===== src/rtl/smin_pkg.sv =====
// ============================================================================
// smin_pkg : shared mode encoding and compare helpers for the smin_reduce block
// Revision : 1.0
// ============================================================================
`default_nettype none

package smin_pkg;

  localparam logic MODE_MIN = 1'b0;
  localparam logic MODE_MAX = 1'b1;

  // Internal compare width; callers sign-extend their WIDTH-bit values into it.
  localparam int CMP_W = 64;

  // Neutral element: +max for min mode, -max-1 for max mode. Truncate to width.
  function automatic logic signed [CMP_W-1:0] neutral(input logic mode, input int width);
    logic signed [CMP_W-1:0] one_v;
    one_v = CMP_W'(1);
    if (mode == MODE_MAX) begin
      return -(one_v <<< (width - 1));
    end
    return (one_v <<< (width - 1)) - one_v;
  endfunction

  // Strict improvement test: ties keep the incumbent.
  function automatic logic better(input logic                    mode,
                                  input logic signed [CMP_W-1:0] cand,
                                  input logic signed [CMP_W-1:0] cur);
    return (mode == MODE_MAX) ? (cand > cur) : (cand < cur);
  endfunction

endpackage

`default_nettype wire


===== src/rtl/smin_reduce_if.sv =====
// ============================================================================
// smin_reduce_if : clock, reset and beat/result signals of smin_reduce
// Revision       : 1.0
// ============================================================================
`default_nettype none

interface smin_reduce_if #(
  parameter int WIDTH  = 16,
  parameter int N      = 8,
  parameter int BEAT_W = 8
);
  localparam int IDX_W = $clog2(N);

  logic                        clk;
  logic                        reset;
  logic                        in_valid;
  logic [N-1:0][WIDTH-1:0]     in_data;
  logic                        in_mode;
  logic                        in_last;
  logic                        out_valid;
  logic signed [WIDTH-1:0]     out_data;
  logic [IDX_W-1:0]            out_index;
  logic [BEAT_W-1:0]           out_beat;

  modport master (
    output clk, reset, in_valid, in_data, in_mode, in_last,
    input  out_valid, out_data, out_index, out_beat
  );

  modport slave (
    input  clk, reset, in_valid, in_data, in_mode, in_last,
    output out_valid, out_data, out_index, out_beat
  );

endinterface

`default_nettype wire


===== src/rtl/smin_cmp2.sv =====
// ============================================================================
// smin_cmp2 : registered two-input signed compare/select with index and control
// Revision  : 1.0
// ============================================================================
`default_nettype none

module smin_cmp2
  import smin_pkg::*;
#(
  parameter int WIDTH = 16,
  parameter int IDX_W = 3
) (
  input  logic                    clk,
  input  logic                    rst,
  input  logic signed [WIDTH-1:0] i_a_val,
  input  logic [IDX_W-1:0]        i_a_idx,
  input  logic                    i_a_mode,
  input  logic                    i_a_last,
  input  logic                    i_a_valid,
  input  logic signed [WIDTH-1:0] i_b_val,
  input  logic [IDX_W-1:0]        i_b_idx,
  input  logic                    i_b_mode,
  input  logic                    i_b_last,
  input  logic                    i_b_valid,
  output logic signed [WIDTH-1:0] o_val,
  output logic [IDX_W-1:0]        o_idx,
  output logic                    o_mode,
  output logic                    o_last,
  output logic                    o_valid
);

  logic signed [WIDTH-1:0] val_d, val_q;
  logic [IDX_W-1:0]        idx_d, idx_q;
  logic                    mode_d, mode_q;
  logic                    last_d, last_q;
  logic                    valid_d, valid_q;
  logic                    w_take_b;

  // Both children belong to the same beat, so their control bits agree;
  // folding them keeps each child output live.
  always_comb begin
    mode_d   = i_a_mode | i_b_mode;
    last_d   = i_a_last & i_b_last;
    valid_d  = i_a_valid & i_b_valid;
    w_take_b = better(mode_d, CMP_W'(i_b_val), CMP_W'(i_a_val));
    val_d    = w_take_b ? i_b_val : i_a_val;
    idx_d    = w_take_b ? i_b_idx : i_a_idx;
  end

  always_ff @(posedge clk or posedge rst) begin
    if (rst) begin
      val_q   <= '0;
      idx_q   <= '0;
      mode_q  <= 1'b0;
      last_q  <= 1'b0;
      valid_q <= 1'b0;
    end else begin
      val_q   <= val_d;
      idx_q   <= idx_d;
      mode_q  <= mode_d;
      last_q  <= last_d;
      valid_q <= valid_d;
    end
  end

  assign o_val   = val_q;
  assign o_idx   = idx_q;
  assign o_mode  = mode_q;
  assign o_last  = last_q;
  assign o_valid = valid_q;

endmodule

`default_nettype wire


===== src/rtl/smin_reduce.sv =====
// ============================================================================
// smin_reduce : pipelined signed min/max reduction over N channels and
//               multi-beat frames, reporting winner value, channel and beat
// Revision    : 1.0
// ============================================================================
`default_nettype none

module smin_reduce
  import smin_pkg::*;
#(
  parameter int WIDTH  = 16,
  parameter int N      = 8,
  parameter int BEAT_W = 8
) (
  smin_reduce_if.slave g
);

  localparam int IDX_W = $clog2(N);
  localparam int D     = IDX_W;
  localparam int P     = 1 << D;
  localparam int NODES = 2 * P - 1;

  localparam logic [0:0] ST_IDLE  = 1'b0;
  localparam logic [0:0] ST_ACCUM = 1'b1;

  localparam logic [BEAT_W-1:0] BEAT_MAX = '1;

  // Heap-ordered tree: node k has children 2k+1/2k+2, leaves at P-1..2P-2.
  logic signed [WIDTH-1:0] node_val   [NODES];
  logic [IDX_W-1:0]        node_idx   [NODES];
  logic                    node_mode  [NODES];
  logic                    node_last  [NODES];
  logic                    node_valid [NODES];

  logic in_frame_d, in_frame_q;
  logic frame_mode_d, frame_mode_q;
  logic beat_mode;

  // Later beats of a frame reuse the mode captured on the first beat.
  always_comb begin
    in_frame_d   = in_frame_q;
    frame_mode_d = frame_mode_q;
    if (g.in_valid) begin
      if (!in_frame_q) begin
        frame_mode_d = g.in_mode;
      end
      in_frame_d = !g.in_last;
    end
    beat_mode = in_frame_q ? frame_mode_q : g.in_mode;
  end

  always_ff @(posedge g.clk or posedge g.reset) begin
    if (g.reset) begin
      in_frame_q   <= 1'b0;
      frame_mode_q <= MODE_MIN;
    end else begin
      in_frame_q   <= in_frame_d;
      frame_mode_q <= frame_mode_d;
    end
  end

  for (genvar i = 0; i < P; i++) begin : g_leaf
    if (i < N) begin : g_real
      assign node_val[P-1+i] = $signed(g.in_data[i]);
    end else begin : g_pad
      assign node_val[P-1+i] = WIDTH'(neutral(beat_mode, WIDTH));
    end
    assign node_idx[P-1+i]   = IDX_W'(i);
    assign node_mode[P-1+i]  = beat_mode;
    assign node_last[P-1+i]  = g.in_last;
    assign node_valid[P-1+i] = g.in_valid;
  end

  for (genvar k = 0; k < P - 1; k++) begin : g_node
    smin_cmp2 #(
      .WIDTH (WIDTH),
      .IDX_W (IDX_W)
    ) u_cmp (
      .clk       (g.clk),
      .rst       (g.reset),
      .i_a_val   (node_val[2*k+1]),
      .i_a_idx   (node_idx[2*k+1]),
      .i_a_mode  (node_mode[2*k+1]),
      .i_a_last  (node_last[2*k+1]),
      .i_a_valid (node_valid[2*k+1]),
      .i_b_val   (node_val[2*k+2]),
      .i_b_idx   (node_idx[2*k+2]),
      .i_b_mode  (node_mode[2*k+2]),
      .i_b_last  (node_last[2*k+2]),
      .i_b_valid (node_valid[2*k+2]),
      .o_val     (node_val[k]),
      .o_idx     (node_idx[k]),
      .o_mode    (node_mode[k]),
      .o_last    (node_last[k]),
      .o_valid   (node_valid[k])
    );
  end

  logic [0:0]              state_d, state_q;
  logic signed [WIDTH-1:0] acc_val_d, acc_val_q;
  logic [IDX_W-1:0]        acc_idx_d, acc_idx_q;
  logic [BEAT_W-1:0]       acc_beat_d, acc_beat_q;
  logic [BEAT_W-1:0]       cnt_d, cnt_q;
  logic                    acc_mode_d, acc_mode_q;
  logic                    out_valid_d, out_valid_q;
  logic signed [WIDTH-1:0] out_data_d, out_data_q;
  logic [IDX_W-1:0]        out_index_d, out_index_q;
  logic [BEAT_W-1:0]       out_beat_d, out_beat_q;
  logic                    take;

  always_comb begin
    state_d     = state_q;
    acc_val_d   = acc_val_q;
    acc_idx_d   = acc_idx_q;
    acc_beat_d  = acc_beat_q;
    cnt_d       = cnt_q;
    acc_mode_d  = acc_mode_q;
    out_valid_d = 1'b0;
    out_data_d  = out_data_q;
    out_index_d = out_index_q;
    out_beat_d  = out_beat_q;
    take        = 1'b0;
    if (node_valid[0]) begin
      if (state_q == ST_IDLE) begin
        acc_val_d  = node_val[0];
        acc_idx_d  = node_idx[0];
        acc_beat_d = '0;
        cnt_d      = BEAT_W'(1);
        acc_mode_d = node_mode[0];
      end else begin
        take = better(acc_mode_q, CMP_W'(node_val[0]), CMP_W'(acc_val_q));
        if (take) begin
          acc_val_d  = node_val[0];
          acc_idx_d  = node_idx[0];
          acc_beat_d = cnt_q;
        end
        if (cnt_q != BEAT_MAX) begin
          cnt_d = cnt_q + BEAT_W'(1);
        end
      end
      if (node_last[0]) begin
        state_d     = ST_IDLE;
        out_valid_d = 1'b1;
        out_data_d  = acc_val_d;
        out_index_d = acc_idx_d;
        out_beat_d  = acc_beat_d;
      end else begin
        state_d = ST_ACCUM;
      end
    end
  end

  always_ff @(posedge g.clk or posedge g.reset) begin
    if (g.reset) begin
      state_q     <= ST_IDLE;
      acc_val_q   <= '0;
      acc_idx_q   <= '0;
      acc_beat_q  <= '0;
      cnt_q       <= '0;
      acc_mode_q  <= MODE_MIN;
      out_valid_q <= 1'b0;
      out_data_q  <= '0;
      out_index_q <= '0;
      out_beat_q  <= '0;
    end else begin
      state_q     <= state_d;
      acc_val_q   <= acc_val_d;
      acc_idx_q   <= acc_idx_d;
      acc_beat_q  <= acc_beat_d;
      cnt_q       <= cnt_d;
      acc_mode_q  <= acc_mode_d;
      out_valid_q <= out_valid_d;
      out_data_q  <= out_data_d;
      out_index_q <= out_index_d;
      out_beat_q  <= out_beat_d;
    end
  end

  assign g.out_valid = out_valid_q;
  assign g.out_data  = out_data_q;
  assign g.out_index = out_index_q;
  assign g.out_beat  = out_beat_q;

endmodule

`default_nettype wire


===== src/flat_wrapper.sv =====
// flat-port wrapper written by rule: the top's interface ports become plain ports
module smin_reduce_flat import smin_pkg::*;
#(
  parameter int WIDTH  = 16,
  parameter int N      = 8,
  parameter int BEAT_W = 8
)
  (g_clk, g_reset, g_in_valid, g_in_data, g_in_mode, g_in_last, g_out_valid, g_out_data, g_out_index, g_out_beat);
  smin_reduce_if #(.WIDTH(WIDTH), .N(N), .BEAT_W(BEAT_W)) g_i ();
  input wire logic [$bits(g_i.clk)-1:0] g_clk;
  input wire logic [$bits(g_i.reset)-1:0] g_reset;
  input wire logic [$bits(g_i.in_valid)-1:0] g_in_valid;
  input wire logic [$bits(g_i.in_data)-1:0] g_in_data;
  input wire logic [$bits(g_i.in_mode)-1:0] g_in_mode;
  input wire logic [$bits(g_i.in_last)-1:0] g_in_last;
  output wire logic [$bits(g_i.out_valid)-1:0] g_out_valid;
  output wire logic [$bits(g_i.out_data)-1:0] g_out_data;
  output wire logic [$bits(g_i.out_index)-1:0] g_out_index;
  output wire logic [$bits(g_i.out_beat)-1:0] g_out_beat;
  assign g_i.clk = g_clk;
  assign g_i.reset = g_reset;
  assign g_i.in_valid = g_in_valid;
  assign g_i.in_data = g_in_data;
  assign g_i.in_mode = g_in_mode;
  assign g_i.in_last = g_in_last;
  assign g_out_valid = g_i.out_valid;
  assign g_out_data = g_i.out_data;
  assign g_out_index = g_i.out_index;
  assign g_out_beat = g_i.out_beat;
  smin_reduce #(.WIDTH(WIDTH), .N(N), .BEAT_W(BEAT_W)) u_core (.g(g_i));
endmodule

===== config.mk =====
export PLATFORM = asap7
export DESIGN_NAME = smin_reduce_flat
export DESIGN_NICKNAME = d
export VERILOG_FILES = /design/src/rtl/smin_pkg.sv /design/src/rtl/smin_reduce_if.sv /design/src/rtl/smin_cmp2.sv /design/src/rtl/smin_reduce.sv /design/src/flat_wrapper.sv
export SDC_FILE = /design/constraint.sdc
export NUM_CORES = 1
export LEC_CHECK = 0
export BUFFER_PORTS_ARGS = -buffer_cell BUFx2_ASAP7_75t_R
export CAP_MARGIN = 10
export CELL_PAD_IN_SITES_DETAIL_PLACEMENT = 1
export CELL_PAD_IN_SITES_GLOBAL_PLACEMENT = 1
export CORE_MARGIN = 1
export CORE_UTILIZATION = 40
export CORNER = TC
export CTS_CLUSTER_SIZE = 16
export DETAILED_ROUTE_END_ITERATION = 8
export GPL_ROUTABILITY_DRIVEN = 0
export PLACE_DENSITY = 0.78
export SYNTH_ARGS = -nofsm -noshare
export SYNTH_HDL_FRONTEND = slang
export SYNTH_HIERARCHICAL = 1
export SYNTH_MINIMUM_KEEP_SIZE = 0
export SYNTH_SLANG_ARGS = --single-unit

===== constraint.sdc =====
# times in ps, capacitances in fF
create_clock -name g_clk -period 870 [get_ports g_clk]
set_input_delay 261 -clock g_clk [delete_from_list [all_inputs] [get_ports g_clk]]
set_output_delay 261 -clock g_clk [all_outputs]
set_load 0.5 [all_outputs]

-- After elaboration in Yosys (flattened, before gate mapping)
Index checks and enable logic that the tools add are counted.
- memories kept: 0
- flip-flop bits (word level): 204
- memory bits (read-only): 0
- word-level logic and storage cells: 93
- memory bits (writable): 0
- latch bits: 0
- bits of input ports: 133
- equality and inequality tests: 2
- reductions and logical operators: 4
- mux-type cells: 34
- divide/modulo/power cells: 0
- multipliers: 0
- shift-type cells: 0
- bitwise logic cells: 1
- $lt $le $gt $ge: 16
- $add $sub $neg: 1
- operator list (cell ; number):
    2-to-1 mux 16 bit ; 9
    > comparator 16 bit ; 8
    less-than comparator 16 bit ; 8
    2-to-1 mux 8 bit ; 4
    2-to-1 mux 1 bit ; 16
    2-to-1 mux 3 bit ; 4
    adder 8 x 1 -> 8 bit, second input constant ; 1
    inequality test 8 bit, second input constant ; 1
    AND reduction 2 bit ; 3
    2-to-1 mux 2 bit ; 1
    inequality test 2 bit, second input constant ; 1
    logical NOT 1 bit ; 1
    NOT 1 bit ; 1

-- Logic depth before layout (Yosys ltp)
Gate-level depths: netlist of run 1.
- depth in word-level cells: 4
- depth in mapped cells: 11

-- By module
The synthesis of run 1 kept the hierarchy.
- by module, submodules not included (module ; sequential area each (um^2) ; area an instance (um^2) ; times used ; cells each):
    smin_cmp2 ; 8.340 ; 21.535 ; 7 ; 160
    smin_reduce ; 25.398 ; 61.367 ; 1 ; 419

-- Worst setup path before layout of run 1
Ideal clock, no wire load.
- kind: in2reg
- from: input port g_in_data[9]
- to: register u_core.g_node[3].u_cmp.val_q[10]
- path slack: 331.1 ps
- cell stages on the path: 10
- data required time: 861.6 ps
- library setup time: 8.4 ps
- data arrival time: 530.6 ps
- cells stage by stage: XNOR2x2 -> OA211x2 -> AO221x1 -> AO211x2 -> AO211x2 -> OA211x2 -> BUFx6f -> BUFx12f -> AND2x2 -> AO21x2
- cells in the longest elaborated chain, start to end: 3
- RTL lines (item ; RTL line ; source):
    start: declaration ; flat_wrapper.sv:13 ; input wire logic [$bits(g_i.in_data)-1:0] g_in_data;
    less-than comparator 16 bit / > comparator 16 bit (equally long branches) ; smin_pkg.sv:29 ; return (mode == MODE_MAX) ? (cand > cur) : (cand < cur);
    2-to-1 mux 1 bit * ; smin_pkg.sv:29 ;
    2-to-1 mux 16 bit * ; smin_cmp2.sv:46 ; val_d = w_take_b ? i_b_val : i_a_val;
    net u_core.g_node[3].u_cmp.val_d[10] ; smin_cmp2.sv:32 ; logic signed [WIDTH-1:0] val_d, val_q;
    end signal: assignment ; smin_cmp2.sv:58 ; val_q <= val_d;
    end: declaration ; smin_cmp2.sv:32 ;
The timed path passes the listed nets; every way through them passes the cells marked *.
A chain may end at the register's enable or synchronous reset.

-- Worst setup path after layout of run 1
- from: input port g_in_data[30]
- to: register u_core.g_node[3].u_cmp.idx_q[0]
- cells in the longest elaborated chain, start to end: 3
- RTL lines (item ; RTL line ; source):
    less-than comparator 16 bit / > comparator 16 bit (equally long branches) ; smin_pkg.sv:29 ;
    2-to-1 mux 1 bit * ; smin_pkg.sv:29 ;
    2-to-1 mux 1 bit * ; smin_cmp2.sv:47 ; idx_d = w_take_b ? i_b_idx : i_a_idx;
    net u_core.g_node[3].u_cmp.idx_d[0] ; smin_cmp2.sv:33 ; logic [IDX_W-1:0] idx_d, idx_q;
    end signal: assignment ; smin_cmp2.sv:59 ; idx_q <= idx_d;
    end: declaration ; smin_cmp2.sv:33 ;
Marked as above.

==> results of run 1 <==
## metrics by stage
stage	worst slack, ps	hold WS, ps	instance area, sq um	std cells	total power (W)
3_5_place_dp	289	57.3	233	2051	0.000981
2_1_floorplan	331	55.0	222	1775	0.000941
5_1_grt	368	57.8	238	2071	0.00125
4_1_cts	378	57.0	238	2071	0.00121
6_report	375	56.5	238	2071	0.00121
3_3_place_gp	295	57.0	233	2051	0.000972
## path summary, 6_finish.rpt
| check | startpoint | endpoint | slack [ps] | depth (start not counted) |
|---|---|---|---|---|
| setup / recovery | g_in_data[30] | u_core/g_node[3].u_cmp/o_idx[0]$_DFF_PP0_ | 375 | 9 |
| min in group asynchronous | g_reset | u_core/in_frame_q$_DFFE_PP0P_ | 217 | 2 |
| max in group asynchronous | g_reset | u_core/acc_val_q[11]$_DFFE_PP0P_ | 507 | 3 |
| hold reg to reg | u_core/g.out_beat[0]$_DFFE_PP0P_ | u_core/g.out_beat[0]$_DFFE_PP0P_ | 56 | 1 |
| setup reg to reg | u_core/acc_val_q[12]$_DFFE_PP0P_ | u_core/acc_beat_q[3]$_DFFE_PP0P_ | 384 | 7 |
| hold / removal | u_core/g.out_beat[0]$_DFFE_PP0P_ | u_core/g.out_beat[0]$_DFFE_PP0P_ | 56 | 1 |
## sequential cells by signal, summed over array words and instances, names as in the netlist
name	cells
u_core/acc_beat_q	8
u_core/acc_idx_q	3
u_core/acc_mode_q	1
u_core/acc_val_q	16
u_core/cnt_q	8
u_core/frame_mode_q	1
u_core/g.out_beat	8
u_core/g.out_data	16
u_core/g.out_index	3
u_core/g.out_valid	1
u_core/g_node.u_cmp/o_idx	21
u_core/g_node.u_cmp/o_last	7
u_core/g_node.u_cmp/o_mode	7
u_core/g_node.u_cmp/o_val	112
u_core/g_node.u_cmp/o_valid	7
u_core/in_frame_q	1
u_core/state_q	1
## per-layer routing
metal,vias to the layer above,GRT usage (%)
M7,-,0
M6,0,0
M5,0,1.58
M4,113,1.64
M3,585,18.1
M2,7868,18.2
M1,5508,-
## cell usage in the layout (no fill, tap or decap), types with 2 or more instances in the layout
cell type	count
AND2x2_ASAP7_75t_R	178
AND3x1_ASAP7_75t_R	17
AND4x1_ASAP7_75t_R	15
AND5x1_ASAP7_75t_R	8
AO211x2_ASAP7_75t_R	22
AO21x1_ASAP7_75t_R	127
AO21x2_ASAP7_75t_R	70
AO221x1_ASAP7_75t_R	30
AO22x1_ASAP7_75t_R	23
AO22x2_ASAP7_75t_R	7
AO31x2_ASAP7_75t_R	21
AOI211x1_ASAP7_75t_R	20
AOI21x1_ASAP7_75t_R	25
AOI221x1_ASAP7_75t_R	8
BUFx16f_ASAP7_75t_R	14
BUFx2_ASAP7_75t_R	161
BUFx3_ASAP7_75t_R	7
BUFx8_ASAP7_75t_R	4
DFFASRHQNx1_ASAP7_75t_R	221
INVx1_ASAP7_75t_R	359
NAND2x1_ASAP7_75t_R	21
NAND3x1_ASAP7_75t_R	7
NOR2x1_ASAP7_75t_R	13
OA211x2_ASAP7_75t_R	58
OA21x2_ASAP7_75t_R	31
OA22x2_ASAP7_75t_R	19
OA31x2_ASAP7_75t_R	8
OAI21x1_ASAP7_75t_R	3
OAI22x1_ASAP7_75t_R	8
OR2x2_ASAP7_75t_R	25
OR3x1_ASAP7_75t_R	17
OR4x1_ASAP7_75t_R	2
OR5x1_ASAP7_75t_R	3
TIEHIx1_ASAP7_75t_R	233
TIELOx1_ASAP7_75t_R	12
XNOR2x1_ASAP7_75t_R	13
XNOR2x2_ASAP7_75t_R	55
XOR2x2_ASAP7_75t_R	32
## worst max-delay path, stage by stage
cell and delay (ps):
BUFx2_ASAP7_75t_R 19, XNOR2x2_ASAP7_75t_R 29, OA211x2_ASAP7_75t_R 30, AND4x1_ASAP7_75t_R 34, OA31x2_ASAP7_75t_R 34, AOI21x1_ASAP7_75t_R 12
OR2x2_ASAP7_75t_R 25, NAND3x1_ASAP7_75t_R 67, AO21x2_ASAP7_75t_R 43
## kinds of logic after synthesis
logic type | Yosys count | share of synthesized area (%)
AOI/OAI and AO/OA | 482 | 28.7
buffers and inverters | 419 | 10.7
and+or+nand+nor | 307 | 13.2
DFF | 221 | 39.5
xor gates and xnor gates | 100 | 7.65
other | 9 | 0.186
adders and majority gates | 1 | 0.0619
## power groups by stage
stage	sequential [W]	clock, W	combinational [W]
after floorplan	0.000362	0	0.000579
after global placement	0.000370	0	0.000601
after detailed placement	0.000371	0	0.000610
after CTS	0.000366	0.000236	0.000612
after global routing	0.000369	0.000246	0.000641
final	0.000365	0.000232	0.000609
## cell type report
| cell class | instances | area (sq um) |
|---|---|---|
| Tie cell | 245 | 10.7 |
| Multi-Input combinational cell | 890 | 105 |
| Sequential cell | 221 | 83.8 |
| Clock buffer | 19 | 5.26 |
| Fill cell | 3370 | 282 |
| Clock inverter | 1 | 0.146 |
| Tap cell | 168 | 4.90 |
| Inverter | 360 | 15.8 |
| Timing Repair Buffer | 167 | 12.3 |
==> out/metrics.json, run 1 <==
{
  "run_status": {
    "outcome": "finished, final reports clean"
  },
  "synth": {
    "post-synth-top-count-cell": "INVx1_ASAP7_75t_R",
    "yosys.area.top_type": "DFFASRHQNx1_ASAP7_75t_R",
    "ys_top_cells_by_count": "INVx1_ASAP7_75t_R, DFFASRHQNx1_ASAP7_75t_R, AND2x2_ASAP7_75t_R",
    "synth.avg_cell_area_sq_um": 0.138,
    "mappedNetlistArea_sq_um": 212,
    "yosysUniqueCellTypes": 43,
    "number_of_register_bits_inferred_by_synthesis": 221,
    "synth_area_leaders": "DFFASRHQNx1_ASAP7_75t_R, INVx1_ASAP7_75t_R, AND2x2_ASAP7_75t_R",
    "synth_top_flop_cell": "DFFASRHQNx1_ASAP7_75t_R",
    "synthesis.yosys.warnings": 40,
    "synth.yosys.seq_area_share_pct": 39.5,
    "asyncSetResetFlopFracSynth_pct": 100,
    "postSynthCellCount": 1539,
    "fraction_of_post_synthesis_cell_area_in_the_top_cell_type_by_area_pct": 39.5
  },
  "clocking": {
    "numCtsBuffers": 17,
    "clock_sinks": 221,
    "clock_pin_slew_on_the_worst_setup_and_hold_paths_ps": 13,
    "htreeDepth": 1,
    "ctsRootBufferMaster": "BUFx8_ASAP7_75t_R",
    "clkLatencyLatePin_ps": 90,
    "cts_hold_repair.buffers": 0,
    "tritoncts": "built",
    "cts_setup_buffers": 0,
    "clock_path_buffers": 3,
    "post_cts.resized_instances": 0
  },
  "power_and_ir_drop": {
    "leakage_nw": 156,
    "netSwitchingPower_w": 0.000451,
    "p_per_area_mw_per_mm2": 5060,
    "share_comb_of_total_power_pct": 50.5,
    "power_frac_clock_pct": 19.3,
    "p_seq_share_pct": 30.2,
    "switching_share_pct": 37.4,
    "worst_ir_drop_on_vdd_uv": 2350,
    "intPower_w": 0.000754
  },
  "floorplan": {
    "design.die.area_sq_um": 626,
    "ios": 161,
    "die_width_microns": 25.0,
    "rows": 84,
    "fp.dieH_microns": 25.0,
    "start_util_pct": 40.8,
    "placeableCoreArea_sq_um": 521
  },
  "worst_setup_path": {
    "crit_arrival_ps": 557,
    "worst-setup-path-type": "input pin to flip-flop",
    "timing.critical_path.required_ps": 932,
    "worstSetupEndpointType": "flip-flop",
    "start_kind": "input pin",
    "worst-path-max-fanout": 19
  },
  "finish": {
    "fin_nets": 2035,
    "finalCoreUtilization_pct": 45.8,
    "final_layout_size_suffix_gt1_share_pct": 37.6,
    "ant_diodes": 0,
    "syn_to_final_growth_pct": 12.3
  },
  "grt": {
    "grt_usage_pct": 8.18,
    "first_global_vias": 14100,
    "grt_start_max_net_pins": 46,
    "gr-total-overflow": 0,
    "first_pass_grt_wire_length_microns": 6810
  },
  "detailed_routing": {
    "routed-wl-m3_microns": 2200,
    "route.m4.wl_microns": 286,
    "drt_first_pass_iters": 4,
    "postRouteWirelength_microns": 4240,
    "detail_route.wirelength.m2_microns": 1620,
    "detailroute.via_count": 14100,
    "drt-vias-per-instance": 6.80,
    "drt_iter0_markers": 334,
    "topRoutingLayerUsed": "M5",
    "final_antenna_net_count": 0,
    "wl_per_cell_microns": 2.05,
    "drt_drc_violations_left": 0
  },
  "timing": {
    "max_freq_ghz": 2.02,
    "timing_worst_slew_pin_value_ps": 212,
    "max-slew-margin-rel_pct": 33.7,
    "worst_clock_skew_ps": 12.4,
    "timing.setup.tns_ps": 0,
    "slew_violations": 0,
    "final_hold_viol_count": 0,
    "setup-violations-final": 0,
    "grt_setup_unrepaired": "false",
    "final.min_clock_period_ps": 495,
    "final.period_utilization_pct": 56.9
  },
  "worst_hold_path": {
    "hold_path.class": "flip-flop to flip-flop"
  },
  "job": {
    "maxCapViolCount": 0
  },
  "place": {
    "place.port_buffers": 160,
    "dp_hpwl_microns": 3370
  }
}
No activity file was read; power rests on OpenSTA's default activity.
==> inputs of run 2 (changes only) <==
- ABC_AREA: default -> 1
- PLACE_DENSITY: 0.78 -> 0.8
- clock period: 870 -> 455 ps (I/O delays scaled with it)
==> run 2 against run 1 <==
Against the previous run: first-iteration DRC count is 6.9% higher; total power up 150%; area after synthesis increased by 38%; worst setup slack worse by 320 ps; clock power rose by 89%; core utilization fell by 2.6 points; wire length increased by 29%; synthesized cell count up 48%; cell count rose by 37%; via count up 29%; clock skew fell by 4.8 ps; die area rose by 34%; critical endpoint is now u_core/g.out_data[11]$_DFFE_PP0P_; largest power group unchanged.
==> out/metrics.json, run 2 <==
{
  "finish": {
    "final_cell_count_no_fill": {"value": 2847, "change": "was 2071"},
    "fill_cells": {"value": 4725, "change": "was 3370"},
    "ant_diodes": {"value": 0, "change": "unchanged"},
    "most-common-layout-cells": {"value": "INVx1_ASAP7_75t_R, OAI21x1_ASAP7_75t_R, NAND2x1_ASAP7_75t_R", "change": "was INVx1_ASAP7_75t_R, TIEHIx1_ASAP7_75t_R, DFFASRHQNx1_ASAP7_75t_R"},
    "largest_register_ffs": {"value": 112, "change": "unchanged"},
    "most_common_cell_after_layout_fill_and_taps_aside": {"value": "INVx1_ASAP7_75t_R", "change": "unchanged"},
    "final_layout_size_suffix_gt1_share": {"value": 21.9, "unit": "%", "change": "was 37.6%"},
    "fin_nets": {"value": 2733, "change": "was 2035"},
    "syn_to_final_growth": {"value": 6.50, "unit": "%", "change": "was 12.3%"}
  },
  "clocking": {
    "clock_path_buffers": {"value": 3, "change": "unchanged"},
    "cts_setup_buffers": {"value": 0, "change": "unchanged"},
    "ctsRootBufferMaster": {"value": "BUFx8_ASAP7_75t_R", "change": "unchanged"},
    "clock_sinks": {"value": 221, "change": "unchanged"},
    "htreeDepth": {"value": 1, "change": "unchanged"},
    "clkLatencyLatePin": {"value": 84, "unit": "ps", "change": "was 90 ps"},
    "post_cts.resized_instances": {"value": 0, "change": "unchanged"},
    "numCtsBuffers": {"value": 17, "change": "unchanged"},
    "tritoncts": {"value": "built", "change": "unchanged"},
    "cts_hold_repair.buffers": {"value": 0, "change": "unchanged"},
    "clock_pin_slew_on_the_worst_setup_and_hold_paths": {"value": 14, "unit": "ps", "change": "was 13 ps"}
  },
  "floorplan": {
    "placeableCoreArea": {"value": 720, "unit": "sq um", "change": "was 521 sq um"},
    "die_width": {"value": 29.0, "unit": "microns", "change": "was 25.0 microns"},
    "ios": {"value": 161, "change": "unchanged"},
    "start_util": {"value": 40.5, "unit": "%", "change": "was 40.8%"},
    "design.die.area": {"value": 842, "unit": "sq um", "change": "was 626 sq um"},
    "fp.dieH": {"value": 29.0, "unit": "microns", "change": "was 25.0 microns"},
    "rows": {"value": 99, "change": "was 84"}
  },
  "timing": {
    "timing_worst_slew_pin_value": {"value": 203, "unit": "ps", "change": "was 212 ps"},
    "final_hold_viol_count": {"value": 0, "change": "unchanged"},
    "grt_setup_unrepaired": {"value": "false", "change": "unchanged"},
    "worst_clock_skew": {"value": 7.58, "unit": "ps", "change": "was 12.4 ps"},
    "final.min_clock_period_ps": 404,
    "final.period_utilization_pct": 88.8,
    "slew_violations": {"value": 0, "change": "unchanged"},
    "max_freq_ghz": 2.48,
    "max-slew-margin-rel": {"value": 36.7, "unit": "%", "change": "was 33.7%"},
    "timing.setup.tns": {"value": 0, "unit": "ps", "change": "unchanged"},
    "setup-violations-final": {"value": 0, "change": "unchanged"}
  },
  "place": {
    "place.port_buffers": {"value": 160, "change": "unchanged"},
    "dp_hpwl": {"value": 4570, "unit": "microns", "change": "was 3370 microns"},
    "dpl.cell_count": {"value": 2829, "change": "was 2051"}
  },
  "worst_setup_path": {
    "regToRegEndpoint": {"value": "u_core/g.out_data[11]$_DFFE_PP0P_", "change": "was u_core/acc_beat_q[3]$_DFFE_PP0P_"},
    "timing.reg2reg.worst_path_depth": {"value": 11, "change": "was 7"},
    "worstSetupEndpointType": {"value": "flip-flop", "change": "unchanged"},
    "start_kind": {"value": "flip-flop", "change": "was input pin"},
    "crit_arrival": {"value": 479, "unit": "ps", "change": "was 557 ps"},
    "regToRegStartpoint": {"value": "u_core/acc_val_q[14]$_DFFE_PP0P_", "change": "was u_core/acc_val_q[12]$_DFFE_PP0P_"},
    "worst-setup-path-type": {"value": "flip-flop to flip-flop", "change": "was input pin to flip-flop"},
    "timing.critical_path.required": {"value": 530, "unit": "ps", "change": "was 932 ps"},
    "worst-path-max-fanout": {"value": 25, "change": "was 19"},
    "reg2reg_slack": {"value": 51, "unit": "ps", "change": "was 384 ps"}
  },
  "power_and_ir_drop": {
    "p_per_area": {"value": 9660, "unit": "mW/mm^2", "change": "was 5060 mW/mm^2"},
    "worst_ir_drop_on_vdd": {"value": 5080, "unit": "uV", "change": "was 2350 uV"},
    "leakage": {"value": 201, "unit": "nW", "change": "was 156 nW"}
  },
  "detailed_routing": {
    "route.m4.wl": {"value": 256, "unit": "microns", "change": "was 286 microns"},
    "drt-vias-per-instance": {"value": 6.39, "change": "was 6.80"},
    "drt_iter0_markers": {"value": 357, "change": "was 334"},
    "final_antenna_net_count": {"value": 0, "change": "unchanged"},
    "wl_per_cell": {"value": 1.92, "unit": "microns", "change": "was 2.05 microns"},
    "drt_first_pass_iters": {"value": 4, "change": "unchanged"},
    "detail_route.wirelength.m2": {"value": 2160, "unit": "microns", "change": "was 1620 microns"},
    "postRouteWirelength": {"value": 5460, "unit": "microns", "change": "was 4240 microns"},
    "routed-wl-m3": {"value": 2890, "unit": "microns", "change": "was 2200 microns"},
    "detailroute.via_count": {"value": 18200, "change": "was 14100"},
    "drt_drc_violations_left": {"value": 0, "change": "unchanged"}
  },
  "grt": {
    "gr-total-overflow": {"value": 0, "change": "unchanged"},
    "grt_start_max_net_pins": {"value": 57, "change": "was 46"},
    "grt_usage": {"value": 8.02, "unit": "%", "change": "was 8.18%"},
    "first_global_vias": {"value": 18500, "change": "was 14100"},
    "first_pass_grt_wire_length": {"value": 9020, "unit": "microns", "change": "was 6810 microns"}
  },
  "worst_hold_path": {
    "hold_end": {"value": "u_core/g_node[0].u_cmp/o_valid$_DFF_PP0_", "change": "was u_core/g.out_beat[0]$_DFFE_PP0P_"},
    "hold_path.class": {"value": "flip-flop to flip-flop", "change": "unchanged"},
    "min_path_cells": {"value": 2, "change": "was 1"},
    "startpoint_of_the_tightest_hold_check_path": {"value": "u_core/g_node[2].u_cmp/o_valid$_DFF_PP0_", "change": "was u_core/g.out_beat[0]$_DFFE_PP0P_"}
  },
  "synth": {
    "synth.avg_cell_area": {"value": 0.128, "unit": "sq um", "change": "was 0.138 sq um"},
    "fraction_of_post_synthesis_cell_area_in_the_top_cell_type_by_area": {"value": 28.7, "unit": "%", "change": "was 39.5%"},
    "yosysUniqueCellTypes": {"value": 36, "change": "was 43"},
    "synthesis.yosys.warnings": {"value": 40, "change": "unchanged"},
    "synth_top_flop_cell": {"value": "DFFASRHQNx1_ASAP7_75t_R", "change": "unchanged"},
    "yosys.area.top_type": {"value": "DFFASRHQNx1_ASAP7_75t_R", "change": "unchanged"},
    "number_of_register_bits_inferred_by_synthesis": {"value": 221, "change": "unchanged"},
    "mappedNetlistArea": {"value": 292, "unit": "sq um", "change": "was 212 sq um"},
    "postSynthCellCount": {"value": 2282, "change": "was 1539"},
    "synth_area_leaders": {"value": "DFFASRHQNx1_ASAP7_75t_R, OAI21x1_ASAP7_75t_R, NAND2x1_ASAP7_75t_R", "change": "was DFFASRHQNx1_ASAP7_75t_R, INVx1_ASAP7_75t_R, AND2x2_ASAP7_75t_R"},
    "ys_top_cells_by_count": {"value": "INVx1_ASAP7_75t_R, OAI21x1_ASAP7_75t_R, NAND2x1_ASAP7_75t_R", "change": "was INVx1_ASAP7_75t_R, DFFASRHQNx1_ASAP7_75t_R, AND2x2_ASAP7_75t_R"},
    "post-synth-top-count-cell": {"value": "INVx1_ASAP7_75t_R", "change": "unchanged"},
    "synth.yosys.seq_area_share": {"value": 28.7, "unit": "%", "change": "was 39.5%"},
    "asyncSetResetFlopFracSynth": {"value": 100, "unit": "%", "change": "unchanged"}
  },
  "job": {
    "maxCapViolCount": {"value": 0, "change": "unchanged"}
  },
  "run_status": {
    "outcome": {"value": "finished, final reports clean", "change": "unchanged"}
  }
}
## run 2: changes by cell type after synthesis, moves of 75 or more
cell,delta
OAI21x1_ASAP7_75t_R,+372
NAND2x1_ASAP7_75t_R,+347
NOR2x1_ASAP7_75t_R,+207
AND2x2_ASAP7_75t_R,-139
AO21x1_ASAP7_75t_R,-115
AOI21x1_ASAP7_75t_R,+95
NAND2x2_ASAP7_75t_R,+75
## run 2: worst max-delay path by stage
stage / from / to / slack [ps] / cells after the start
global route: u_core/g_node[0].u_cmp/o_val[14]$_DFF_PP0_ / u_core/g.out_data[12]$_DFFE_PP0P_ / 38 / 12
CTS: u_core/acc_val_q[14]$_DFFE_PP0P_ / u_core/acc_beat_q[1]$_DFFE_PP0P_ / 53 / 11
finish: u_core/acc_val_q[14]$_DFFE_PP0P_ / u_core/g.out_data[11]$_DFFE_PP0P_ / 51 / 11
global placement: g_in_data[63] / u_core/g_node[4].u_cmp/o_val[13]$_DFF_PP0_ / 41 / 11
detailed placement: g_in_data[62] / u_core/g_node[4].u_cmp/o_val[10]$_DFF_PP0_ / 37 / 11
floorplan: g_in_data[10] / u_core/g_node[3].u_cmp/o_val[10]$_DFF_PP0_ / 74 / 12
## run 2: per-stage QoR
stage / utilization, % / total power, W / setup WS [ps] / hold WS [ps] / cell area, sq um
floorplan: - / 0.00254 / 73.7 / 61.0 / 302
global placement: 42.4 / 0.00255 / 41.2 / 63.5 / 306
detailed placement: 42.4 / 0.00258 / 37.3 / 64.0 / 306
CTS: 43.2 / 0.00302 / 52.7 / 58.8 / 311
global route: 43.2 / 0.00314 / 37.8 / 61.3 / 311
finish: 43.2 / 0.00300 / 51.0 / 60.3 / 311
## run 2: cells by family (layout without fill, tap and decap cells)
kind of cell | after synthesis | after routing | share of synthesized area [%]
simple gates | 763 | 763 | 25.0
buf+inv | 536 | 617 | 12.5
compound gates | 527 | 527 | 21.1
xor+xnor | 224 | 224 | 12.4
flops | 221 | 221 | 28.7
other cells | 9 | 245 | 0.135
fa+ha+maj | 2 | 2 | 0.0899
## run 2: area by class of cell
| class | instances | area, sq um | area share (%) |
|---|---|---|---|
| sequential | 221 | 83.8 | 27.0 |
| tie | 245 | 10.7 | 3.45 |
| timing repair buffer | 192 | 15.0 | 4.82 |
| tap | 248 | 7.23 | 2.33 |
| clock buffer | 18 | 5.22 | 1.68 |
| inverter | 407 | 17.8 | 5.74 |
| multi-input combinational | 1516 | 171 | 55.0 |
## run 2: power breakdown
part / switching [W] / total [W] / internal (W)
Clock: 0.000196 / 0.000438 / 0.000242
Sequential: 0.0000579 / 0.000699 / 0.000642
Combinational: 0.00117 / 0.00186 / 0.000695
Total: 0.00142 / 0.00300 / 0.00158
## run 2: metal layers
layer	global-route usage, %	up-vias	share of wire, %
M3	17.8	522	53
M2	18.4	10300	40
M7	0	-	0
M6	0	0	0
M4	1.22	116	4.7
M1	-	7284	-
M5	1.25	0	2.7
## run 2: critical path, cell delays in order, from the launching register on
cell	delay, ps
DFFASRHQNx1_ASAP7_75t_R	86
XOR2x2_ASAP7_75t_R	44
NAND2x2_ASAP7_75t_R	20
NOR2x2_ASAP7_75t_R	17
NAND2x1_ASAP7_75t_R	18
AOI21x1_ASAP7_75t_R	12
OAI21x1_ASAP7_75t_R	23
NAND2x2_ASAP7_75t_R	23
NAND2x2_ASAP7_75t_R	73
OAI21x1_ASAP7_75t_R	24
NAND2x1_ASAP7_75t_R	29
AOI21x1_ASAP7_75t_R	14
